[src/rtl/spirose_pkg.sv]
// Shared types and constants for the column RAM write path.
package spirose_pkg;

    typedef logic [23:0] pixel_t;

    localparam int COL_RAM_DEPTH = 128;
    localparam int COL_RAM_AW    = 7;
    localparam int MUX_COLS      = 8;

    typedef enum logic [1:0] {
        IDLE  = 2'd0,
        WRITE = 2'd1,
        FULL  = 2'd2
    } writer_state_t;

endpackage

[src/rtl/sat_counter.sv]
// Saturating event counter: counts inc pulses and sticks at all-ones.
module sat_counter #(
    parameter int WIDTH = 8
) (
    input  logic             clk,
    input  logic             rst,
    input  logic             inc,
    output logic [WIDTH-1:0] value
);

    logic [WIDTH-1:0] value_q;
    logic [WIDTH-1:0] value_d;

    // Next count, holding once saturated.
    always_comb begin
        value_d = value_q;
        if (inc && (value_q != {WIDTH{1'b1}})) begin
            value_d = value_q + {{(WIDTH-1){1'b0}}, 1'b1};
        end else begin
            value_d = value_q;
        end
    end

    // Count register.
    always_ff @(posedge clk or posedge rst) begin
        if (rst) begin
            value_q <= {WIDTH{1'b0}};
        end else begin
            value_q <= value_d;
        end
    end

    assign value = value_q;

endmodule

[src/rtl/column_ram_writer.sv]
// Writes 128-pixel slices into one half of a ping-pong column RAM and hands
// the finished half to the reader on its end-of-read pulse.
module column_ram_writer
    import spirose_pkg::*;
#(
    parameter int PIXELS = COL_RAM_DEPTH,
    parameter int ERR_W  = 8,
    localparam int AW    = $clog2(PIXELS)
) (
    input  logic             clk,
    input  logic             rst,
    input  logic             clk_enable,
    input  pixel_t           px_data,
    input  logic             px_valid,
    input  logic             px_sof,
    input  logic             EOR,
    output logic             ram_we,
    output logic [AW:0]      ram_waddr,
    output pixel_t           ram_wdata,
    output logic             rd_bank,
    output logic             SOF,
    output logic [ERR_W-1:0] underrun_cnt,
    output logic [ERR_W-1:0] overflow_cnt
);

    localparam logic [AW-1:0] LAST_IDX = AW'(PIXELS - 1);

    writer_state_t state_q, state_d;
    logic [AW-1:0] idx_q, idx_d;
    logic          wr_bank_q, wr_bank_d;
    logic          ram_we_q, ram_we_d;
    logic [AW:0]   ram_waddr_q, ram_waddr_d;
    pixel_t        ram_wdata_q, ram_wdata_d;
    logic          sof_q, sof_d;
    logic          sof_pix_s;
    logic          ovf_inc_s;
    logic          und_inc_s;

    assign sof_pix_s = px_valid & px_sof;

    // Slice FSM: write sequencing, bank swap and error detection.
    always_comb begin
        state_d     = state_q;
        idx_d       = idx_q;
        wr_bank_d   = wr_bank_q;
        ram_we_d    = 1'b0;
        ram_waddr_d = ram_waddr_q;
        ram_wdata_d = ram_wdata_q;
        sof_d       = 1'b0;
        ovf_inc_s   = 1'b0;
        und_inc_s   = 1'b0;
        case (state_q)
            IDLE: begin
                und_inc_s = EOR;
                if (sof_pix_s) begin
                    ram_we_d    = 1'b1;
                    ram_waddr_d = {wr_bank_q, {AW{1'b0}}};
                    ram_wdata_d = px_data;
                    idx_d       = AW'(1);
                    state_d     = WRITE;
                end else begin
                    idx_d = idx_q;
                end
            end
            WRITE: begin
                und_inc_s = EOR;
                if (sof_pix_s) begin
                    // A new slice header mid-slice restarts the bank from 0.
                    ram_we_d    = 1'b1;
                    ram_waddr_d = {wr_bank_q, {AW{1'b0}}};
                    ram_wdata_d = px_data;
                    idx_d       = AW'(1);
                    ovf_inc_s   = 1'b1;
                end else if (px_valid) begin
                    ram_we_d    = 1'b1;
                    ram_waddr_d = {wr_bank_q, idx_q};
                    ram_wdata_d = px_data;
                    if (idx_q == LAST_IDX) begin
                        idx_d   = {AW{1'b0}};
                        state_d = FULL;
                    end else begin
                        idx_d = idx_q + AW'(1);
                    end
                end else begin
                    idx_d = idx_q;
                end
            end
            FULL: begin
                ovf_inc_s = sof_pix_s;
                if (EOR) begin
                    wr_bank_d = ~wr_bank_q;
                    sof_d     = 1'b1;
                    state_d   = IDLE;
                end else begin
                    state_d = FULL;
                end
            end
            default: begin
                state_d = IDLE;
                idx_d   = {AW{1'b0}};
            end
        endcase
    end

    // State and registered RAM-port outputs; everything holds while disabled.
    always_ff @(posedge clk or posedge rst) begin
        if (rst) begin
            state_q     <= IDLE;
            idx_q       <= {AW{1'b0}};
            wr_bank_q   <= 1'b0;
            ram_we_q    <= 1'b0;
            ram_waddr_q <= {(AW+1){1'b0}};
            ram_wdata_q <= 24'h000000;
            sof_q       <= 1'b0;
        end else if (clk_enable) begin
            state_q     <= state_d;
            idx_q       <= idx_d;
            wr_bank_q   <= wr_bank_d;
            ram_we_q    <= ram_we_d;
            ram_waddr_q <= ram_waddr_d;
            ram_wdata_q <= ram_wdata_d;
            sof_q       <= sof_d;
        end
    end

    sat_counter #(.WIDTH(ERR_W)) u_underrun (
        .clk   (clk),
        .rst   (rst),
        .inc   (clk_enable & und_inc_s),
        .value (underrun_cnt)
    );

    sat_counter #(.WIDTH(ERR_W)) u_overflow (
        .clk   (clk),
        .rst   (rst),
        .inc   (clk_enable & ovf_inc_s),
        .value (overflow_cnt)
    );

    // Strobes are masked while disabled so a held register never re-fires.
    assign ram_we    = ram_we_q & clk_enable;
    assign SOF       = sof_q & clk_enable;
    assign ram_waddr = ram_waddr_q;
    assign ram_wdata = ram_wdata_q;
    assign rd_bank   = ~wr_bank_q;

endmodule

[config.mk]
export PLATFORM = asap7
export DESIGN_NAME = column_ram_writer
export DESIGN_NICKNAME = d
export VERILOG_FILES = /design/src/rtl/spirose_pkg.sv /design/src/rtl/sat_counter.sv /design/src/rtl/column_ram_writer.sv
export SDC_FILE = /design/constraint.sdc
export NUM_CORES = 1
export LEC_CHECK = 0
export BUFFER_PORTS_ARGS = -buffer_cell BUFx2_ASAP7_75t_R
export CELL_PAD_IN_SITES_DETAIL_PLACEMENT = 0
export CELL_PAD_IN_SITES_GLOBAL_PLACEMENT = 1
export CORE_ASPECT_RATIO = 0.6
export CORE_MARGIN = 0.5
export CORE_UTILIZATION = 30
export CORNER = BC
export DETAILED_ROUTE_END_ITERATION = 16
export GPL_ROUTABILITY_DRIVEN = 1
export PLACE_DENSITY_LB_ADDON = 0.15
export SLEW_MARGIN = 20
export SYNTH_ARGS = -nofsm -noshare
export SYNTH_HDL_FRONTEND = slang
export SYNTH_SLANG_ARGS = --single-unit
[constraint.sdc]
# times in ps, capacitances in fF
create_clock -name clk -period 170 [get_ports clk]
set_clock_uncertainty 5 [all_clocks]
set_input_delay 34 -clock clk [delete_from_list [all_inputs] [get_ports clk]]
set_output_delay 34 -clock clk [all_outputs]
set_load 2 [all_outputs]
==> results of run 1 <==
-- cell families (layout without fill, tap and decap cells) --
| family | after synthesis | count (layout) | share of synthesized area |
|---|---|---|---|
| buffers and inverters | 74 | 229 | 0.09128 |
| AND/OR/NAND/NOR | 73 | 74 | 0.1607 |
| AO/OA/AOI/OAI | 71 | 71 | 0.1842 |
| flip-flops | 60 | 60 | 0.5254 |
| XOR/XNOR | 10 | 10 | 0.03739 |
| other | 1 | 60 | 0.001010 |
-- path summary, 6_finish.rpt --
check / startpoint / end
max: state_q[0] / ram_waddr[7]
min: rst / ram_waddr[1]
max reg2reg: state_q[0] / ram_waddr[7]
min reg2reg: ram_waddr[0] / ram_waddr[0]
max in group asynchronous: rst / ram_wdata[5]
min in group clk: px_data[0] / ram_wdata[0]
-- what timing repair did --
item | CTS | global route
setup buffers | 18 | 13
hold buffers | 1 | 0
gates resized for setup | 33 | 21
setup endpoints to repair | 60 | 65
endpoints found under the hold margin | 17 | 0
pin swaps | 3 | 16
gates cloned | 4 | 1
-- flip-flops by register name, summed over array words and instances (netlist names) --
name              flops
sof_q                 1
u_underrun.value      8
ram_wdata            24
wr_bank_q             1
idx_q                 7
ram_waddr             8
state_q               2
u_overflow.value      8
ram_we_q              1
-- per-layer routing --
metal | GRT usage | vias to the layer above | part of all wire
M1 | - | 1293 | -
M2 | 0.1934 | 1841 | 0.48
M3 | 0.1085 | 147 | 0.40
M4 | 0.03083 | 50 | 0.090
M5 | 0.02071 | 0 | 0.029
M6 | 0 | 0 | 0
M7 | 0 | - | 0
-- layout by cell type, fill, tap and decap left out, drive strengths merged --
cell       netlist  layout
AND2             3       3
AND3             6       6
AND4             3       3
AND5             1       2
AO21            10      10
AO211            1       1
AO22             5       5
AO221            1       1
AO32             1       1
AOI21            7       7
AOI211           1       1
BUF             13     165
DFFASRHQN       60      60
INV             61      64
NAND2            8       8
NAND3            1       1
NOR2             4       4
NOR3             1       1
OA21            29      29
OA211            2       2
OAI21           10      10
OAI22            4       4
OR2             27      27
OR3              9       9
OR4              9       9
OR5              1       1
TIEHI            1      60
XNOR2            9       9
XOR2             1       1
-- power breakdown --
group          internal (mW)  switching (mW)
Combinational          0.529           0.414
Clock                  0.227           0.202
Sequential             0.637          0.0689
Total                   1.39           0.685
-- metrics by stage --
step | util | setup TNS (ps) | area [sq um] | cells | setup WS [ps]
floorplan | - | -9.647 | 45.93 | 348 | -5.018
global placement | 0.3964 | -217.0 | 56.21 | 522 | -15.13
detailed placement | 0.3964 | -277.0 | 56.21 | 522 | -15.07
CTS | 0.4277 | -141.5 | 60.64 | 559 | -7.776
global route | 0.4392 | -435.3 | 62.27 | 572 | -13.30
finish | 0.4392 | -235.3 | 62.27 | 572 | -9.530
-- critical path, cell delays in order (launching register included) --
cell,delay [ps]
DFFASRHQNx1,58
BUFx6f,21
AOI211x1,23
BUFx6f,25
NAND2x1,11
OA21x2,17
-- cell type report --
cell class / instances / area share
Sequential cell: 60 / 0.3653
Tap cell: 68 / 0.03184
Tie cell: 60 / 0.04214
Clock buffer: 12 / 0.02412
Timing Repair Buffer: 153 / 0.2159
Multi-Input combinational cell: 155 / 0.2693
Inverter: 61 / 0.04776
Clock inverter: 3 / 0.003746
==> results.json, run 1 <==
{
  "clockBufferDepth": 2,
  "fill_cells": 806,
  "worst_setup_path_end_kind": "register",
  "layout-drive-gt1-share": 0.5198,
  "dominantRegCellSynth": "DFFASRHQNx1",
  "antenna_cells": 0,
  "hold_ws_ps": 5.653,
  "nets": 530,
  "tightest_slew_ps": 70.90,
  "core_area_sq_um": 141.8,
  "vdd_drop_max_v": 0.006946,
  "grt_max_degree": 28,
  "failed_checks": "setup timing",
  "yosys-top-cells-area": "DFFASRHQNx1, OA21x2, INVx1, OR2x2, XNOR2x2",
  "grt_pass1_wl_um": 1508,
  "rsz0062_at_grt": "true",
  "yosysTopAreaCellShare": 0.5254,
  "grt.overflow.total": 0,
  "yosysSeqAreaShare": 0.5254,
  "synthCells": 289,
  "synth_area_sq_um": 43.29,
  "yosysWarnings": 1,
  "setup_violations": 39,
  "num_vias": 3331,
  "start_kind": "register",
  "root_buffer": "BUFx4",
  "wl_um": 962,
  "io_pins": 81,
  "max_slew_margin": 0.7784,
  "status": "complete, but fails checks",
  "fin_crit_ps": 179.5,
  "wl_per_cell_um": 1.682,
  "seqCellArea_sq_um": 22.74,
  "die_area_sq_um": 170.1,
  "synth_area_leader_cell": "DFFASRHQNx1",
  "max_freq_mhz": 5570,
  "io_buffers": 80,
  "synth.distinct_cells": 35,
  "wl_m3_um": 383,
  "min_period_over_period": 1.056,
  "post-route-drc-count": 0,
  "r2r_cells": 5,
  "insertion_delay_ps": 46,
  "place_congestion": 0.5433,
  "tritoncts": "done",
  "wl_m4_um": 87,
  "cts_htree_levels": 3,
  "cts.clk_slew.worst_paths_ps": 16,
  "drtPass1Iterations": 4,
  "setup_ws_ps": -9.530,
  "dp_hpwl_um": 652.6,
  "maxCapViolCount": 0,
  "finalPower_mw": 2.078,
  "critPathKind": "register to register",
  "rows": 34,
  "final_antenna_net_count": 0,
  "area_delta_synth_final_pct": 43.85,
  "synth_most_common_cell": "INVx1",
  "drv_slew": 0,
  "clock_sinks": 60,
  "dieWidth_um": 16.51,
  "hold_path_class": "primary input to async pin",
  "worstPathMaxFanout": 17,
  "initial_core_util": 0.3053,
  "cts_buffers": 9,
  "syn_area_per_cell_sq_um": 0.1498,
  "p_per_area_nw_per_um2": 33370,
  "multi_input_area_sq_um": 16.77,
  "viasPerCell": 5.823,
  "drt-initial-drc-count": 59,
  "hold_viol": 0,
  "ff2ff_setup_slack_ps": -10,
  "grt_pass1_vias": 3075,
  "synth-seq-cells": 60,
  "dieHeight_um": 10.30,
  "synthArstFlopShare": 1.000,
  "leakagePower_nw": 35.45,
  "cp.arrival_ps": 208,
  "worstPathRequired_ps": 198,
  "grt_usage": 0.07064,
  "synthTopCellsByCount": "INVx1, DFFASRHQNx1, OA21x2",
  "wl_m2_um": 463
}
Power figures use the tool's default switching activity.
==> run 2, diff against run 1 <==
--- a/config.mk
+++ b/config.mk
@@ -5,7 +5,6 @@
 export SDC_FILE = /design/constraint.sdc
 export NUM_CORES = 1
 export LEC_CHECK = 0
-export BUFFER_PORTS_ARGS = -buffer_cell BUFx2_ASAP7_75t_R
 export CELL_PAD_IN_SITES_DETAIL_PLACEMENT = 0
 export CELL_PAD_IN_SITES_GLOBAL_PLACEMENT = 1
 export CORE_ASPECT_RATIO = 0.6
@@ -13,7 +12,8 @@
 export CORE_UTILIZATION = 30
 export CORNER = BC
 export DETAILED_ROUTE_END_ITERATION = 16
-export GPL_ROUTABILITY_DRIVEN = 1
+export DONT_BUFFER_PORTS = 1
+export GPL_ROUTABILITY_DRIVEN = 0
 export PLACE_DENSITY_LB_ADDON = 0.15
 export SLEW_MARGIN = 20
 export SYNTH_ARGS = -nofsm -noshare
==> run 2 against run 1 <==
Against the previous run: the flow still finishes with violations (setup timing); final area down 12%; non-clock buffer count down 81; sequential cell count unchanged; first-iteration DRC count down 20%; largest cell class unchanged; register-to-register slack better by 8 ps; clock power down 5.1%; via count down 11%; sequential share of layout area up 5.0 points; sequential power about the same.
==> results.json, run 2 (synthesis results as in run 1) <==
{
  "p_sw_mw": 0.6255,
  "p_seq_frac": 0.397,
  "die_area_sq_um": 170.1,
  "swShare": 0.3532,
  "grt_usage": 0.06545,
  "maxCapViolCount": 0,
  "dp_slack_ps": -0.8683,
  "post-route-drc-count": 0,
  "antenna_cells": 0,
  "max_slew_margin": 0.7091,
  "grt_max_degree": 61,
  "finalPower_mw": 1.771,
  "vdd_drop_max_v": 0.005217,
  "area_delta_synth_final_pct": 26.68,
  "grt_pass1_vias": 2785,
  "io_pins": 81,
  "wl_per_cell_um": 1.794,
  "core_area_sq_um": 141.8,
  "wl_m4_um": 97,
  "wl_m3_um": 350,
  "slowest_stage": "DFFASRHQNx1",
  "leakagePower_nw": 28.49,
  "wl_um": 881,
  "drv_slew": 0,
  "cts_htree_levels": 3,
  "status": "complete, but fails checks",
  "setup_violations": 5,
  "p_per_area_nw_per_um2": 32300,
  "cts_buffers": 9,
  "place_area_sq_um": 49.88,
  "grt.overflow.total": 0,
  "io_buffers": 0,
  "grt_pass1_wl_um": 1381,
  "layout.cells.non_filler": 491,
  "wl_m2_um": 400,
  "combPwrFrac": 0.373,
  "clockBufferDepth": 2,
  "fin_crit_ps": 171.7,
  "rows": 34,
  "crit_path_max_incr_delay_ps": 43,
  "p_int_mw": 1.146,
  "fill_cells": 719,
  "drt-initial-drc-count": 47,
  "cts.clk_slew.worst_paths_ps": 18,
  "dp_hpwl_um": 603,
  "largest_register_ffs": 24,
  "worstPathRequired_ps": 199,
  "hold_viol": 0,
  "final_antenna_net_count": 0,
  "nets": 448,
  "max_freq_mhz": 5825,
  "failed_checks": "setup timing",
  "drtPass1Iterations": 3,
  "start_kind": "register",
  "clock_sinks": 60,
  "hold_path_class": "primary input to async pin",
  "initial_core_util": 0.3053,
  "worstPathMaxFanout": 6,
  "tritoncts": "done",
  "insertion_delay_ps": 47,
  "setup_ws_ps": -1.671,
  "worst_setup_path_end_kind": "register",
  "dieHeight_um": 10.30,
  "mostFrequentLayoutCells": "DFFASRHQNx1, TIEHIx1, INVx1",
  "p_clk_frac": 0.230,
  "fin_area_sq_um": 54.84,
  "fin_util": 0.3868,
  "rsz0062_at_grt": "true",
  "root_buffer": "BUFx4",
  "critPathKind": "register to register",
  "hold_ws_ps": 0.8427,
  "path_cells": "BUFx6f, XOR2x2, OA211x2, AND3x1, XNOR2x2",
  "min_period_over_period": 1.010,
  "setup_tns_ps": -3.181,
  "cp.arrival_ps": 200,
  "tightest_slew_ps": 93.09,
  "viasPerCell": 6.029,
  "place_inst": 437,
  "layout-drive-gt1-share": 0.4137,
  "dieWidth_um": 16.51,
  "num_vias": 2960
}
## run 2: cell types whose count changed in the layout (fill, tap and decap cells not counted), moves of 2 or more
cell     change
NAND2x2      +2
BUFx6f      -10
BUFx2       -36
NAND2x1      -2
BUFx3       -35
INVx2        -7
INVx1       +10
BUFx8        -2
INVx4        -2
INVx5        +2
## run 2: what timing repair did
action,CTS,global route
endpoints found under the hold margin,90,0
hold buffers,31,0
gates cloned,0,0
endpoints found under the setup margin,19,44
setup buffers,4,3
pin swaps,4,14
gates resized for setup,3,11
## run 2: metal layers
metal  global-route usage  up-vias  part of all wire
M2                 0.1692     1639              0.45
M7                      0        -                 0
M1                      -     1126                 -
M4                0.03248       50              0.11
M3                 0.1038      145              0.40
M5                0.02168        0             0.037
M6                      0        0                 0
## run 2: final timing paths
check | start | depth (start not counted) | slack (ps) | end
setup / recovery | state_q[0] | 5 | -2 | u_overflow.value[2]
max in group asynchronous | rst | 3 | 131 | u_overflow.value[5]
min in group clk | clk_enable | 3 | 1 | u_underrun.value[0]
hold reg to reg | ram_waddr[1] | 1 | 34 | ram_waddr[1]
setup reg to reg | state_q[0] | 5 | -2 | u_overflow.value[2]
hold / removal | rst | 3 | 0.8 | ram_wdata[4]
## run 2: area by class of cell
class                           instances  area (sq um)  area share
Tie cell                               60         2.624     0.04786
Timing Repair Buffer                   72         6.284      0.1146
Inverter                               61         2.770     0.05052
Tap cell                               68         1.983     0.03616
Multi-Input combinational cell        154         16.78      0.3060
Sequential cell                        60         22.74      0.4148
Clock buffer                           11         1.225     0.02233
Clock inverter                          5        0.4228    0.007711
## run 2: power groups by stage
stage          clock, mW  combinational, mW  sequential, mW
3_3_place_gp           0              0.625           0.715
6_report           0.408              0.661           0.703
5_1_grt            0.435              0.692           0.711
2_1_floorplan          0              0.478           0.737
3_5_place_dp           0              0.626           0.715
4_1_cts            0.420              0.657           0.703
## run 2: critical path: cells and delay by family (launching register included)
| family | cells | cell delay, ps |
|---|---|---|
| compound gates | 1 | 23 |
| xor+xnor | 2 | 46 |
| buf+inv | 1 | 18 |
| flops | 1 | 43 |
| simple gates | 1 | 22 |
==> run 3, diff against run 2 <==
--- a/config.mk
+++ b/config.mk
@@ -14,7 +14,7 @@
 export DETAILED_ROUTE_END_ITERATION = 16
 export DONT_BUFFER_PORTS = 1
 export GPL_ROUTABILITY_DRIVEN = 0
-export PLACE_DENSITY_LB_ADDON = 0.15
+export PLACE_DENSITY = 0.59
 export SLEW_MARGIN = 20
 export SYNTH_ARGS = -nofsm -noshare
 export SYNTH_HDL_FRONTEND = slang
==> run 3 against run 2 <==
Against the previous run: the flow still finishes with violations (setup timing); utilization rose by 0.98 points; first-iteration DRC count decreased by 19%; non-clock buffer count is 8 higher; clock power grew 17%; worst setup slack lost 4.8 ps; register-to-register slack lost 5 ps; critical path depth decreased by 1; sequential power is essentially flat; worst hold slack gained 1.9 ps; final area grew 2.5%; combinational power grew 2%; critical path type unchanged.
==> results.json, run 3 (synthesis results as in run 1) <==
{
  "status": "complete, but fails checks",
  "failed_checks": "setup timing",
  "grt_pass1_vias": 2709,
  "io_buffers": 0,
  "layout-drive-gt1-share": 0.4186,
  "area_delta_synth_final_pct": 29.88,
  "worst_setup_path_end_kind": "register",
  "critPathKind": "register to register",
  "root_buffer": "BUFx4",
  "wl_um": 902,
  "cts_buffers": 9,
  "min_from": "px_valid",
  "cts.clk_slew.worst_paths_ps": 16,
  "clockBufferDepth": 2,
  "dp_hpwl_um": 616.9,
  "hold_path_class": "primary input to register",
  "cp.arrival_ps": 204,
  "mostFrequentLayoutCells": "DFFASRHQNx1, TIEHIx1, INVx1",
  "final_antenna_net_count": 0,
  "dieHeight_um": 10.30,
  "drv_slew": 0,
  "p_per_area_nw_per_um2": 32990,
  "wl_per_cell_um": 1.811,
  "fill_cells": 729,
  "setup_ws_ps": -6.428,
  "ff2ff_setup_slack_ps": -6,
  "tightest_slew_ps": 53.52,
  "whs_path_depth": 3,
  "p_clk_frac": 0.257,
  "grtUsagem4": 0.03601,
  "fin_crit_ps": 176.4,
  "min_to": "idx_q[0]",
  "max_freq_mhz": 5668,
  "insertion_delay_ps": 46,
  "die_area_sq_um": 170.1,
  "vdd_drop_max_v": 0.007343,
  "start_kind": "register",
  "drtPass1Iterations": 3,
  "p_int_mw": 1.241,
  "swShare": 0.3308,
  "crit_family": "flip-flops",
  "initial_core_util": 0.3053,
  "cp_num_buf_inv": 0,
  "r2r_start": "state_q[0]",
  "dieWidth_um": 16.51,
  "slowest_stage": "DFFASRHQNx1",
  "rows": 34,
  "grt.overflow.total": 0,
  "post-route-drc-count": 0,
  "grt.busiest_layer": "M2",
  "hold_ws_ps": 2.772,
  "drt-initial-drc-count": 38,
  "rsz0062_at_grt": "true",
  "leakagePower_nw": 30.29,
  "grt_usage": 0.06356,
  "num_vias": 3026,
  "nets": 456,
  "maxCapViolCount": 0,
  "worstPathMaxFanout": 4,
  "grt_use_m2": 0.1665,
  "place_inst": 440,
  "cts_htree_levels": 3,
  "crit_path_max_incr_delay_ps": 57,
  "fin_util": 0.3965,
  "grt_max_degree": 31,
  "p_sw_mw": 0.6136,
  "p_seq_frac": 0.381,
  "grtUsagem3": 0.09975,
  "layout.cells.non_filler": 498,
  "grt_pass1_wl_um": 1349,
  "max_slew_margin": 0.8327,
  "setup_tns_ps": -117.5,
  "combPwrFrac": 0.362,
  "reg2reg_to": "u_overflow.value[2]",
  "path_cells": "XOR2x2, OA211x2, AND3x1, XNOR2x2",
  "r2r_cells": 4,
  "viasPerCell": 6.076,
  "setup_violations": 35,
  "io_pins": 81,
  "finalPower_mw": 1.855,
  "largest_register_ffs": 24,
  "hold_viol": 0,
  "clock_sinks": 60,
  "tritoncts": "done",
  "antenna_cells": 0,
  "core_area_sq_um": 141.8,
  "worstPathRequired_ps": 197,
  "min_period_over_period": 1.038
}
## run 3: changes by cell type in the layout (fill, tap and decap cells not counted), sizes merged
| cell | before | now |
|---|---|---|
| BUF | 83 | 93 |
| INV | 66 | 63 |
## run 3: power groups by stage
stage | registers [mW] | logic (mW) | clock network, mW
3_3_place_gp | 0.717 | 0.624 | 0
2_1_floorplan | 0.737 | 0.478 | 0
6_report | 0.706 | 0.672 | 0.476
4_1_cts | 0.706 | 0.658 | 0.483
5_1_grt | 0.714 | 0.704 | 0.500
3_5_place_dp | 0.718 | 0.625 | 0
## run 3: worst max-delay path by stage
stage                    start                   to  slack [ps]  cells after the start
detailed placement  state_q[1]  u_overflow.value[3]          -5                      5
global route        state_q[1]  u_overflow.value[2]         -11                      5
global placement    state_q[1]  u_overflow.value[3]          -4                      5
finish              state_q[0]  u_overflow.value[2]          -6                      4
CTS                 state_q[1]  u_overflow.value[3]          -6                      5
floorplan             idx_q[0]           state_q[1]          -5                      5
## run 3: per-stage QoR
stage	instance area (sq um)	setup slack [ps]
2_1_floorplan	45.93	-5.018
3_3_place_gp	50.14	-3.689
3_5_place_dp	50.14	-4.622
4_1_cts	54.98	-6.220
5_1_grt	56.22	-10.64
6_report	56.22	-6.428
## run 3: final cells by class
cell class	count	area, sq um	share of cell area
sequential	60	22.74	0.4046
multi-input combinational	154	16.72	0.2975
timing repair buffer	80	7.450	0.1325
inverter	61	2.741	0.04876
tie	60	2.624	0.04668
tap	68	1.983	0.03527
clock buffer	13	1.793	0.03190
clock inverter	2	0.1604	0.002853
## run 3: metal layers
layer | routed length, um | vias to the layer above
M7 | 0 | -
M6 | 0 | 0
M5 | 22 | 0
M4 | 114 | 43
M3 | 342 | 181
M2 | 423 | 1660
M1 | - | 1142
## run 3: timing repair
action,4_1_cts,5_1_grt
setup buffers,6,2
pin swaps,4,9
setup endpoints to repair,37,46
gates resized for setup,3,21
gates cloned,0,4
hold buffers,31,2
endpoints found under the hold margin,42,2
## run 3: worst register-to-register path, stage by stage (launching register included)
cell,delay (ps)
DFFASRHQNx1,57
XOR2x2,30
OA211x2,24
AND3x1,23
XNOR2x2,22
